$ cat config.mk
export PLATFORM = asap7
export DESIGN_NAME = draw_text_overlay_flat
export DESIGN_NICKNAME = d
export VERILOG_FILES = /design/src/rtl/draw_text_overlay_if.sv /design/src/rtl/draw_text_overlay.sv /design/src/flat_wrapper.sv
export SDC_FILE = /design/constraint.sdc
export NUM_CORES = 1
export LEC_CHECK = 0
export ABC_AREA = 1
export BUFFER_PORTS_ARGS = -buffer_cell BUFx4_ASAP7_75t_R
export CAP_MARGIN = 10
export CORE_MARGIN = 1.2
export CORE_UTILIZATION = 26
export CORNER = BC
export CTS_BUF_LIST = BUFx4_ASAP7_75t_R BUFx8_ASAP7_75t_R BUFx16f_ASAP7_75t_R
export DETAILED_ROUTE_END_ITERATION = 16
export PLACE_DENSITY = 0.5
export SYNTH_ARGS = -nofsm -noshare
export SYNTH_HDL_FRONTEND = slang
export SYNTH_SLANG_ARGS = --single-unit
$ cat constraint.sdc
# times in ps, capacitances in fF
create_clock -name clk -period 270 [get_ports clk]
set_input_delay 13.5 -clock clk [delete_from_list [all_inputs] [get_ports clk]]
set_output_delay 13.5 -clock clk [all_outputs]
set_load 3 [all_outputs]
$ cat src/rtl/draw_text_overlay_if.sv
// VGA timing + RGB bundle shared by consecutive video stages.
interface vga_if;
    logic [10:0] vcount;
    logic [10:0] hcount;
    logic        vsync;
    logic        hsync;
    logic        vblnk;
    logic        hblnk;
    logic [11:0] rgb;

    modport master (output vcount, hcount, vsync, hsync, vblnk, hblnk, rgb);
    modport slave  (input  vcount, hcount, vsync, hsync, vblnk, hblnk, rgb);
    modport out    (output vcount, hcount, vsync, hsync, vblnk, hblnk, rgb);
    modport in     (input  vcount, hcount, vsync, hsync, vblnk, hblnk, rgb);
endinterface

$ cat src/rtl/draw_text_overlay.sv
// Text overlay: delays the VGA stream to meet font ROM data and composites glyph pixels.
// Optional TEXT_BLINK_EN: 6-bit frame counter blanks the glyphs for 32 of every 64 frames.
module draw_text_overlay #(
    parameter int unsigned X_START   = 280,
    parameter int unsigned Y_START   = 104,
    parameter int unsigned CHAR_W    = 8,
    parameter int unsigned CHAR_H    = 16,
    parameter int unsigned NUM_CHARS = 16,
    parameter int unsigned ROM_LAT   = 1,
    parameter logic [11:0] TEXT_RGB  = 12'hFFF
) (
    input  logic       clk,
    input  logic       rst,
    input  logic [7:0] char_pixels,
    vga_if.in          vga_in,
    vga_if.out         vga_out
);

    localparam int unsigned CNT_W = 11;
    localparam int unsigned X_END = X_START + NUM_CHARS * CHAR_W;
    localparam int unsigned Y_END = Y_START + CHAR_H;

    typedef struct packed {
        logic [CNT_W-1:0] vcount;
        logic [CNT_W-1:0] hcount;
        logic             vsync;
        logic             hsync;
        logic             vblnk;
        logic             hblnk;
        logic [11:0]      rgb;
    } vga_sample_t;

    vga_sample_t w_in;
    vga_sample_t w_al;
    vga_sample_t w_next;
    vga_sample_t r_pipe [ROM_LAT];
    vga_sample_t r_out;

    logic       w_in_box;
    logic [2:0] w_col;
    logic       w_pix;
    logic       w_blink_on;

    always_comb begin
        w_in.vcount = vga_in.vcount;
        w_in.hcount = vga_in.hcount;
        w_in.vsync  = vga_in.vsync;
        w_in.hsync  = vga_in.hsync;
        w_in.vblnk  = vga_in.vblnk;
        w_in.hblnk  = vga_in.hblnk;
        w_in.rgb    = vga_in.rgb;
    end

    // Delay line; the last stage is aligned with char_pixels
    always_ff @(posedge clk or negedge rst) begin
        if (!rst) begin
            for (int i = 0; i < int'(ROM_LAT); i++) r_pipe[i] <= '0;
        end else begin
            r_pipe[0] <= w_in;
            for (int i = 1; i < int'(ROM_LAT); i++) r_pipe[i] <= r_pipe[i-1];
        end
    end

    assign w_al = r_pipe[ROM_LAT-1];

    assign w_in_box = (w_al.hcount >= CNT_W'(X_START)) && (w_al.hcount < CNT_W'(X_END)) &&
                      (w_al.vcount >= CNT_W'(Y_START)) && (w_al.vcount < CNT_W'(Y_END));

    // Only the low 3 bits of (hc - X_START) matter, so subtract modulo 8
    assign w_col = 3'(w_al.hcount[2:0] - 3'(X_START));
    assign w_pix = char_pixels[3'd7 - w_col];

`ifdef TEXT_BLINK_EN
    logic [5:0] r_frame_cnt;
    logic       r_vs_prev;

    always_ff @(posedge clk or negedge rst) begin
        if (!rst) begin
            r_frame_cnt <= '0;
            r_vs_prev   <= 1'b0;
        end else begin
            r_vs_prev <= w_al.vsync;
            if (w_al.vsync && !r_vs_prev) r_frame_cnt <= r_frame_cnt + 6'd1;
        end
    end

    assign w_blink_on = ~r_frame_cnt[5];
`else
    assign w_blink_on = 1'b1;
`endif

    always_comb begin
        w_next = w_al;
        if (w_al.hblnk || w_al.vblnk) begin
            w_next.rgb = 12'h000;
        end else if (w_in_box && w_pix && w_blink_on) begin
            w_next.rgb = TEXT_RGB;
        end
    end

    always_ff @(posedge clk or negedge rst) begin
        if (!rst) r_out <= '0;
        else      r_out <= w_next;
    end

    assign vga_out.vcount = r_out.vcount;
    assign vga_out.hcount = r_out.hcount;
    assign vga_out.vsync  = r_out.vsync;
    assign vga_out.hsync  = r_out.hsync;
    assign vga_out.vblnk  = r_out.vblnk;
    assign vga_out.hblnk  = r_out.hblnk;
    assign vga_out.rgb    = r_out.rgb;

endmodule

$ cat src/flat_wrapper.sv
// flat-port wrapper written by rule: the top's interface ports become plain ports
module draw_text_overlay_flat 
#(
    parameter int unsigned X_START   = 280,
    parameter int unsigned Y_START   = 104,
    parameter int unsigned CHAR_W    = 8,
    parameter int unsigned CHAR_H    = 16,
    parameter int unsigned NUM_CHARS = 16,
    parameter int unsigned ROM_LAT   = 1,
    parameter logic [11:0] TEXT_RGB  = 12'hFFF
)
  (clk, rst, char_pixels, vga_in_vcount, vga_in_hcount, vga_in_vsync, vga_in_hsync, vga_in_vblnk, vga_in_hblnk, vga_in_rgb, vga_out_vcount, vga_out_hcount, vga_out_vsync, vga_out_hsync, vga_out_vblnk, vga_out_hblnk, vga_out_rgb);
  vga_if vga_in_i ();
  vga_if vga_out_i ();
  input  logic clk;
  input  logic rst;
  input  logic [7:0] char_pixels;
  input wire logic [$bits(vga_in_i.vcount)-1:0] vga_in_vcount;
  input wire logic [$bits(vga_in_i.hcount)-1:0] vga_in_hcount;
  input wire logic [$bits(vga_in_i.vsync)-1:0] vga_in_vsync;
  input wire logic [$bits(vga_in_i.hsync)-1:0] vga_in_hsync;
  input wire logic [$bits(vga_in_i.vblnk)-1:0] vga_in_vblnk;
  input wire logic [$bits(vga_in_i.hblnk)-1:0] vga_in_hblnk;
  input wire logic [$bits(vga_in_i.rgb)-1:0] vga_in_rgb;
  output wire logic [$bits(vga_out_i.vcount)-1:0] vga_out_vcount;
  output wire logic [$bits(vga_out_i.hcount)-1:0] vga_out_hcount;
  output wire logic [$bits(vga_out_i.vsync)-1:0] vga_out_vsync;
  output wire logic [$bits(vga_out_i.hsync)-1:0] vga_out_hsync;
  output wire logic [$bits(vga_out_i.vblnk)-1:0] vga_out_vblnk;
  output wire logic [$bits(vga_out_i.hblnk)-1:0] vga_out_hblnk;
  output wire logic [$bits(vga_out_i.rgb)-1:0] vga_out_rgb;
  assign vga_in_i.vcount = vga_in_vcount;
  assign vga_in_i.hcount = vga_in_hcount;
  assign vga_in_i.vsync = vga_in_vsync;
  assign vga_in_i.hsync = vga_in_hsync;
  assign vga_in_i.vblnk = vga_in_vblnk;
  assign vga_in_i.hblnk = vga_in_hblnk;
  assign vga_in_i.rgb = vga_in_rgb;
  assign vga_out_vcount = vga_out_i.vcount;
  assign vga_out_hcount = vga_out_i.hcount;
  assign vga_out_vsync = vga_out_i.vsync;
  assign vga_out_hsync = vga_out_i.hsync;
  assign vga_out_vblnk = vga_out_i.vblnk;
  assign vga_out_hblnk = vga_out_i.hblnk;
  assign vga_out_rgb = vga_out_i.rgb;
  draw_text_overlay #(.X_START(X_START), .Y_START(Y_START), .CHAR_W(CHAR_W), .CHAR_H(CHAR_H), .NUM_CHARS(NUM_CHARS), .ROM_LAT(ROM_LAT), .TEXT_RGB(TEXT_RGB)) u_core (.clk(clk), .rst(rst), .char_pixels(char_pixels), .vga_in(vga_in_i), .vga_out(vga_out_i));
endmodule
After elaboration in Yosys (flattened, before gate mapping)

Cells that the tools add are included.

Add/subtract/negate cells: 1
Magnitude comparators: 5
Mux-type cells: 4
Reductions and logical operators: 5

Operators with widths:

| cell                                                               | count |
|---|---|
| 2-to-1 mux 12 bit                                                  | 2 |
| greater-or-equal comparator 11 x 7 -> 1 bit, second input constant | 1 |
| greater-or-equal comparator 11 x 9 -> 1 bit, second input constant | 1 |
| < comparator 11 x 7 -> 1 bit, second input constant                | 1 |
| < comparator 11 x 9 -> 1 bit, second input constant                | 1 |
| logical AND 1 bit                                                  | 4 |
| < comparator 3 x 4 -> 1 bit, second input constant                 | 1 |
| binary-select mux 1 bit (select 3 bit)                             | 1 |
| subtractor 3 bit, first input constant                             | 1 |
| logical OR 1 bit                                                   | 1 |
| 2-to-1 mux 1 bit                                                   | 1 |

Register bits after elaboration: 76
Input bits: 48
Output and inout port bits: 38
Logic and storage cells: 29

Depth between registers and ports, before layout

Gate-level depths: netlist (run 1).

Depth after elaboration: 7
Depth in mapped cells: 9
Depth with buffers taken out: 8

Worst setup path after synthesis (run 1)

Ideal clock, no wire load.

Path type: reg2reg
Start point: register u_core.r_pipe[16] (netlist bit)
End point: register u_core.r_out (netlist bit u_core.vga_out.rgb[10])
Library setup time: 15.4 ps
Data arrival time: 147.4 ps
Required time: 254.6 ps
Path slack: 107.2 ps
Stages on the path, launching flop included: 8
Path buffers: 1
Period minus slack after synthesis: 162.8 ps
Path through: DFFASRHQNx1 INVx5 AND2x4 OAI21x1 NAND3x2 NAND3x2 BUFx12f AOI21x1

RTL lines:

| element              | RTL line                 | RTL |
|---|---|---|
| start, declared      | draw_text_overlay.sv:36  | `vga_sample_t r_pipe [ROM_LAT];` |
| end signal, assigned | draw_text_overlay.sv:103 | `else r_out <= w_next;` |
| end, declared        | draw_text_overlay.sv:37  | `vga_sample_t r_out;` |

==> impl.org, run 1 <==
** Outcome
- Status :: finished, violations left
- The checks that failed: hold timing.

** Routing
- Detailed-routing wirelength on M2 :: 211 µm
- After detailed routing, the M4 layer carries 79 µm of wire.
- Number of detailed-route iterations in the first pass :: 3
- In the routed layout, each cell is associated on average with a via count of 4.419.
- The routed design has 661 µm of wire.
- After detailed routing, the average wire length per cell comes to 1.185 µm.
- After detailed routing, the number of remaining DRC violations is 0.
- M3 wirelength from detailed routing :: 316 µm
- The highest metal layer carrying signal wires in the routed design is M5.
- The final route contains 2466 vias.
- For this block, the initial DRC count from the detailed router was 26.
- Once detail routing completed, the nets flagged for antenna violations numbered 0.

** Cells and area
- In the final layout, the share of cells above drive strength 1 is 48.94%.
- Filler cell count :: 685
- Post-layout utilization of the core :: 44.31%
- The finished layout holds 558 standard cells, fillers aside.
- Net total in the final layout :: 518
- Relative to the synthesized area, the layout overhead comes to 63.94%.
- The number of antenna diodes in the final layout is 0.
- In the final layout, flip-flops and latches occupy 28.81 µm².
- The multi-input combinational cells in the finished layout cover a total of 5.016 µm².
- After routing the design area is 61.12 µm².

** Timing
- Final worst path period need :: 171.9 ps
- Static timing analysis puts the maximum clock frequency at 5817 MHz.
- Fin crit share :: 63.67%
- Measured against its own limit, the worst slew margin works out to 47.69%.
- Worst Hold Slack :: -6.854 ps
- Total negative slack for setup checks :: 0 ps
- Final hold vios :: 9
- Setup repair after global routing left no endpoint under its margin.
- Setup violations remaining at the end of the flow were counted as 0.
- Total count of max-transition violations in the final report :: 0
- Slew of the pin with the lowest slew margin :: 167.4 ps
- Across the routed clock network, the largest skew measured is 2.652 ps.

** Critical path
- Worst-path fanout max :: 12
- Data on the critical path is required at its endpoint by 301 ps.
- Critical path launch point type :: register
- Kind of capture point of the worst setup path :: register
- The setup path with the least slack is of type register to register.
- Data on the critical path arrives at its endpoint at 203 ps.

** Global route
- Via count of the first global-routing pass :: 2477
- Wire length of the first global-routing pass :: 1096 µm
- Global-route congestion overflow total :: 0
- Largest net degree at the start of global routing :: 77
- Global routing used 4.274% of the available tracks across all layers.

** Floorplan
- 86 I/O pins were placed.
- For this configuration, the core starts out at a cell density of 27.03%.
- Placement Rows :: 43
- Die footprint :: 206.6 µm²
- Area inside the core boundary :: 137.9 µm²
- The die is 14.37 µm wide.
- Die outline height :: 14.37 µm

** Synth
- Synth Area per Inst :: 0.2004 µm²
- Top-area cell type share of the netlist area :: 77.28%
- Synthesis instantiated 23 different standard cells from the library.
- Cell area after synthesis :: 37.28 µm²
- Number of synthesized register bits :: 76
- For this run, the number of Yosys warnings is 1.
- By area the synthesized netlist is led by DFFASRHQNx1_ASAP7_75t_R, INVx1_ASAP7_75t_R, AOI21x1_ASAP7_75t_R, NAND3x2_ASAP7_75t_R, NAND2x1_ASAP7_75t_R.
- Sequential elements use 77.28% of the synthesized area.
- The cell count after synthesis came out at 186.
- Area leader, netlist :: DFFASRHQNx1_ASAP7_75t_R

** CTS
- Clock-pin slew was measured on the worst setup and hold paths at 16 ps.
- The tree is rooted in a BUFx4_ASAP7_75t_R.
- Number of H-tree levels :: 3
- Num Clock Sinks :: 76
- In this run, post-CTS repair resized a total of 0 instances.
- Once the clock tree was built, the setup fixing pass inserted 0 buffers.
- Maximum number of buffers from clock root to sink :: 2
- Worst skew pair latency :: 46 ps
- TritonCTS built the clock tree.
- Clock tree synthesis inserted a total of 9 buffers.

** Run
- The tool flagged a number of max-cap violations equal to 0.

** Placed design
- After legalization and detailed placement, the total HPWL measured 463.8 µm.
- Area after detailed placement :: 51.41 µm²
- In this run, placement finished with an instance count of 430.
- Final weighted congestion in routability-driven placement :: 0.5295
- Total of buffers placed on input and output ports :: 85

** Worst hold path
- Hold WC Path Type :: primary input to asynchronous set/reset pin

** Power and ir drop
- Leakage power :: 25.75 nW
- VDD sags by at most 0.004015 V.
- Power density of the placed cells :: 11930 nW/µm²
path summary, 6_finish.rpt:
path                                        startpoint                            endpoint  slack (ps)  cells past startpoint
hold reg to reg            u_core.r_pipe[28]$_DFF_PN0_  u_core.vga_out.vcount[1]$_DFF_PN0_          31                      1
max in group asynchronous                          rst         u_core.r_pipe[35]$_DFF_PN0_         225                      2
hold / removal                                     rst         u_core.r_pipe[15]$_DFF_PN0_          -7                      2
min in group clk                      vga_in_hcount[5]         u_core.r_pipe[21]$_DFF_PN0_           5                      4
setup reg to reg           u_core.r_pipe[16]$_DFF_PN0_     u_core.vga_out.rgb[9]$_DFF_PN0_          98                      6
setup / recovery           u_core.r_pipe[16]$_DFF_PN0_     u_core.vga_out.rgb[9]$_DFF_PN0_          98                      6
layout by cell type, fill, tap and decap left out:
| cell type | n |
|---|---|
| BUFx2_ASAP7_75t_R | 115 |
| NOR3x1_ASAP7_75t_R | 1 |
| AO21x2_ASAP7_75t_R | 1 |
| INVx3_ASAP7_75t_R | 2 |
| INVx4_ASAP7_75t_R | 1 |
| AND2x4_ASAP7_75t_R | 1 |
| NAND2x1_ASAP7_75t_R | 6 |
| OAI21x1_ASAP7_75t_R | 3 |
| NAND3x2_ASAP7_75t_R | 2 |
| INVx5_ASAP7_75t_R | 1 |
| DFFASRHQNx1_ASAP7_75t_R | 76 |
| AOI211x1_ASAP7_75t_R | 1 |
| BUFx4_ASAP7_75t_R | 98 |
| NOR2x2_ASAP7_75t_R | 2 |
| TIEHIx1_ASAP7_75t_R | 76 |
| NAND3x1_ASAP7_75t_R | 1 |
| AOI21x1_ASAP7_75t_R | 13 |
| AND2x2_ASAP7_75t_R | 4 |
| INVx1_ASAP7_75t_R | 60 |
| NAND2x2_ASAP7_75t_R | 1 |
| XOR2x2_ASAP7_75t_R | 1 |
| INVx2_ASAP7_75t_R | 2 |
| NOR2x1_ASAP7_75t_R | 4 |
power by group:
| part | switching, W | leakage [nW] | internal, W | total, W |
|---|---|---|---|---|
| Combinational | 0.0000572 | 15.9 | 0.0000735 | 0.000131 |
| Sequential | 0.0000108 | 8.89 | 0.000344 | 0.000355 |
| Clock | 0.000129 | 0.989 | 0.000114 | 0.000243 |
| Total | 0.000197 | 25.8 | 0.000532 | 0.000729 |
synthesized netlist by cell type:
cell	instances
BUFx2_ASAP7_75t_R	1
OAI21x1_ASAP7_75t_R	3
NOR2x1_ASAP7_75t_R	4
NOR3x1_ASAP7_75t_R	1
AOI21x1_ASAP7_75t_R	13
INVx1_ASAP7_75t_R	60
XOR2x2_ASAP7_75t_R	1
INVx4_ASAP7_75t_R	1
AOI211x1_ASAP7_75t_R	1
AO21x2_ASAP7_75t_R	1
INVx2_ASAP7_75t_R	2
NAND3x2_ASAP7_75t_R	2
AND2x4_ASAP7_75t_R	1
BUFx12f_ASAP7_75t_R	1
NOR2x2_ASAP7_75t_R	2
NAND2x2_ASAP7_75t_R	1
INVx3_ASAP7_75t_R	2
NAND2x1_ASAP7_75t_R	6
NAND3x1_ASAP7_75t_R	1
INVx5_ASAP7_75t_R	1
DFFASRHQNx1_ASAP7_75t_R	76
TIEHIx1_ASAP7_75t_R	1
AND2x2_ASAP7_75t_R	4
registers in the layout, indices dropped and copies added, names as in the netlist:
| signal | cells |
|---|---|
| u_core.r_pipe | 38 |
| u_core.vga_out.hblnk | 1 |
| u_core.vga_out.hcount | 11 |
| u_core.vga_out.hsync | 1 |
| u_core.vga_out.rgb | 12 |
| u_core.vga_out.vblnk | 1 |
| u_core.vga_out.vcount | 11 |
| u_core.vga_out.vsync | 1 |
timing repair:
action | CTS | global route
endpoints found under the setup margin | 0 | 0
hold buffers | 101 | 14
hold endpoints to repair | 84 | 14
cell families after synthesis:
| group | share of synthesized area (%) |
|---|---|
| AOI/OAI and AO/OA | 5.749 |
| DFF | 77.28 |
| and+or+nand+nor | 7.274 |
| buffers and inverters | 9.151 |
| other | 0.1173 |
| xor gates and xnor gates | 0.4302 |
metal layers:
layer	vias up	track usage (%)
M7	-	0
M6	0	0
M5	0	3.084
M4	58	2.824
M3	136	7.816
M2	1270	7.640
M1	1002	-
stage by stage:
| stage | setup slack (ps) | power (W) |
|---|---|---|
| floorplan | 107.2 | 0.0004034 |
| global placement | 104.5 | 0.0004577 |
| detailed placement | 102.0 | 0.0004585 |
| CTS | 98.75 | 0.0007321 |
| global route | 91.80 | 0.0007572 |
| finish | 98.09 | 0.0007291 |
worst max-delay path: stages (launching register included):
cell,delay (ps)
DFFASRHQNx1_ASAP7_75t_R,61
INVx5_ASAP7_75t_R,12
AND2x4_ASAP7_75t_R,15
OAI21x1_ASAP7_75t_R,10
NAND3x2_ASAP7_75t_R,16
NAND3x2_ASAP7_75t_R,22
AOI21x1_ASAP7_75t_R,14
cell type report:
type | count | area share (%)
Sequential cell | 76 | 47.14
Timing Repair Buffer | 200 | 27.91
Multi-Input combinational cell | 41 | 8.206
Tie cell | 76 | 5.439
Inverter | 66 | 5.033
Tap cell | 86 | 4.103
Clock buffer | 13 | 2.171
Note: power is estimated with default switching activity, not from simulation.
==> run 2: changes to the inputs <==
- PLACE_DENSITY: 0.5 -> 0.52
- clock period: 270 -> 140 ps (I/O delays scaled with it)
==> run 2 against run 1 <==
The run ends with setup timing unresolved; maximum frequency grew 5.2%; worst hold slack gained 15 ps; global-route usage grew 0.24 points; flip-flop and latch count is the same; clock power grew 100%; critical endpoint is now u_core.vga_out.rgb[1]$_DFF_PN0_; highest routed layer unchanged.
==> impl.org, run 2 (synthesis gave the netlist of run 1 again) <==
** Global route
- Via count of the first global-routing pass :: 2663 (was 2477)
- The total global-route track usage was 4.516% (was 4.274%).
- Largest net degree at the start of global routing :: 37 (was 77)
- Global-route congestion overflow total :: 0 (unchanged)
- The global-route wire length before repair is 1162 µm (was 1096 µm).

** Power and ir drop
- Power density of the placed cells :: 22250 nW/µm² (was 11930 nW/µm²)
- The worst voltage drop across the vdd grid is 0.007218 V (was 0.004015 V).
- The post-route total power is 0.001466 W (was 0.0007291 W).
- Leakage power :: 28.96 nW (was 25.75 nW)

** Floorplan
- Starting Density :: 27.03% (unchanged)
- Placement Rows :: 43 (unchanged)
- Die outline height :: 14.37 µm (unchanged)
- Number of ports placed on the die boundary :: 86 (unchanged)
- Area inside the core boundary :: 137.9 µm² (unchanged)
- Die width :: 14.37 µm (unchanged)
- The total die area is 206.6 µm² (unchanged).

** CTS
- The cell at the root of the clock tree is BUFx4_ASAP7_75t_R (unchanged).
- Clock edge transition at the registers on the reported setup and hold paths :: 17 ps (was 16 ps)
- Number of H-tree levels :: 3 (unchanged)
- The number of buffers added by the clock tree synthesis step came to 9 (unchanged).
- The TritonCTS sink count was 76 (unchanged).
- CTS tree :: done (unchanged)
- Worst skew pair latency :: 47 ps (was 46 ps)
- Maximum number of buffers from clock root to sink :: 2 (unchanged)

** Cells and area
- Net total in the final layout :: 573 (was 518)
- The number of filler cells placed in the layout is 662 (was 685).
- Layout area overhead :: 76.77% (was 63.94%)
- Commonest non-fill, non-tap cells in the layout: BUFx2_ASAP7_75t_R, BUFx4_ASAP7_75t_R, DFFASRHQNx1_ASAP7_75t_R, TIEHIx1_ASAP7_75t_R, INVx1_ASAP7_75t_R (unchanged).
- Post-layout utilization of the core :: 47.78% (was 44.31%)
- The register with the most flip-flops is u_core.r_pipe (unchanged).
- Commonest non-fill, non-tap cell in the layout :: BUFx2_ASAP7_75t_R (unchanged)
- Final std cells w/o fill :: 616 (was 558)
- Antenna Diode Count :: 0 (unchanged)
- The fraction of final layout cells with drive strength greater than 1 is 54.53% (was 48.94%).
- Number of flip-flops under the largest register name :: 38 (unchanged)

** Critical path
- Worst flop-to-flop path startpoint :: u_core.r_pipe[17]$_DFF_PN0_ (was u_core.r_pipe[16]$_DFF_PN0_)
- The arrival time of the worst setup path was 195 ps (was 203 ps).
- The depth of the most critical reg-to-reg path was 5 (was 6).
- Origin of the worst setup path :: u_core.r_pipe[17]$_DFF_PN0_ (was u_core.r_pipe[16]$_DFF_PN0_)
- The type of the setup path with the least slack was register to register (unchanged).
- The worst endpoint required time came to 172 ps (was 301 ps).
- Kind of capture point of the worst setup path :: register (unchanged)
- Worst-path fanout max :: 6 (was 12)
- The destination of the worst register-to-register timing path is u_core.vga_out.rgb[1]$_DFF_PN0_ (was u_core.vga_out.rgb[9]$_DFF_PN0_).
- Critical path launch point type :: register (unchanged)
- Capture point of the critical path :: u_core.vga_out.rgb[1]$_DFF_PN0_ (was u_core.vga_out.rgb[9]$_DFF_PN0_)
- Worst-case register-to-register setup slack :: -23 ps (was 98 ps)

** Timing
- The part of the cycle the worst path needs is 116.8% (was 63.67%).
- Slew of the pin with the lowest slew margin :: 126.1 ps (was 167.4 ps)
- The post-layout worst setup margin came to -23.46 ps (was 98.09 ps).
- Final hold vios :: 0 (was 9)
- Maximum frequency from static timing analysis :: 6118 MHz (was 5817 MHz)
- Unrepaired setup endpoints after global routing :: true (was false)
- The minimum period implied by the final worst setup slack came to 163.5 ps (was 171.9 ps).
- The worst-case headroom to the max-slew limit came to 60.61% (was 47.69%).
- The worst clock skew on the final layout is 2.711 ps (was 2.652 ps).
- Finish-stage setup viols :: 12 (was 0)
- The total count of max-transition violations in the final report is 0 (unchanged).

** Routing
- Via total after detailed routing :: 2696 (was 2466)
- The number of DRC markers in iteration 0 is 25 (was 26).
- The number of routed nets with antenna violations was 0 (unchanged).
- The via density per instance came to 4.377 (was 4.419).
- The detailed-routing iteration count for the pre-antenna-repair pass is 2 (was 3).
- The wire length after detailed routing is 752 µm (was 661 µm).
- The number of remaining DRC errors is 0 (unchanged).
- Routed length per instance :: 1.221 µm (was 1.185 µm)

** Outcome
- Status: finished, violations left (unchanged).
- Failing checks: setup timing (was hold timing).

** Placed design
- The final weighted congestion in routability-driven placement was 0.5146 (was 0.5295).
- Total of buffers placed on input and output ports :: 85 (unchanged)
- Cell count after placement :: 442 (was 430)
- HPWL after DPL :: 493.9 µm (was 463.8 µm)

** Worst hold path
- The worst hold path class was primary input to asynchronous set/reset pin (unchanged).

** Run
- Max cap viols :: 0 (unchanged)
run 2: report_power, final:
group / switching (W) / total, W / internal, W
logic: 0.000123 / 0.000294 / 0.000171
registers: 0.0000198 / 0.000683 / 0.000663
clock network: 0.000275 / 0.000490 / 0.000215
total: 0.000418 / 0.00147 / 0.00105
run 2: worst max-delay path: stages (launching register included):
cell,delay [ps]
DFFASRHQNx1_ASAP7_75t_R,54
INVx2_ASAP7_75t_R,16
AOI211x1_ASAP7_75t_R,19
OAI21x1_ASAP7_75t_R,26
NAND3x2_ASAP7_75t_R,19
AOI21x1_ASAP7_75t_R,12
run 2: what timing repair did:
| item | in CTS | in global routing |
|---|---|---|
| endpoints found under the hold margin | 74 | 27 |
| hold buffers | 102 | 54 |
| gates resized for setup | 1 | 2 |
| setup buffers | 1 | 0 |
| pin swaps | 3 | 1 |
| cloned | 1 | 0 |
| setup endpoints to repair | 12 | 12 |
run 2: layout make-up:
class	count	area [µm²]	area share [%]
flip-flops and latches	76	28.81	43.72
tie cells	76	3.324	5.044
well taps	86	2.508	3.805
clock buffers	11	1.196	1.814
repair buffers	254	21.36	32.41
inverters	66	3.076	4.668
multi-input cells	42	5.307	8.053
clock inverters	5	0.3208	0.4867
run 2: how the worst min path moves through the flow:
stage,slack [ps],start,cells after the start,to
floorplan,-10,rst,0,u_core.r_pipe[0]$_DFF_PN0_
global placement,13,vga_in_hcount[9],1,u_core.r_pipe[25]$_DFF_PN0_
detailed placement,13,vga_in_hsync,1,u_core.r_pipe[14]$_DFF_PN0_
CTS,-15,vga_in_vcount[9],3,u_core.r_pipe[36]$_DFF_PN0_
global route,7,vga_in_vsync,5,u_core.r_pipe[15]$_DFF_PN0_
finish,8,rst,5,u_core.r_pipe[6]$_DFF_PN0_
run 2: layer usage:
| layer | up-vias | global-route usage, % | wire length (µm) |
|---|---|---|---|
| M1 | 1116 | - | - |
| M2 | 1399 | 7.358 | 227 |
| M3 | 116 | 9.361 | 409 |
| M4 | 65 | 2.293 | 53 |
| M5 | 0 | 3.282 | 61 |
| M6 | 0 | 0 | 0 |
| M7 | - | 0 | 0 |
run 2: through the flow:
| step | TNS, ps | area (µm²) | hold slack [ps] | worst slack, ps |
|---|---|---|---|---|
| finish | -254.1 | 65.90 | 8.351 | -23.46 |
| detailed placement | -239.3 | 52.58 | 13.29 | -21.59 |
| global placement | -223.3 | 52.58 | 13.25 | -19.30 |
| global route | -328.7 | 65.90 | 6.520 | -30.16 |
| floorplan | -235.6 | 40.56 | -9.904 | -22.41 |
| CTS | -252.5 | 61.91 | -15.24 | -23.75 |
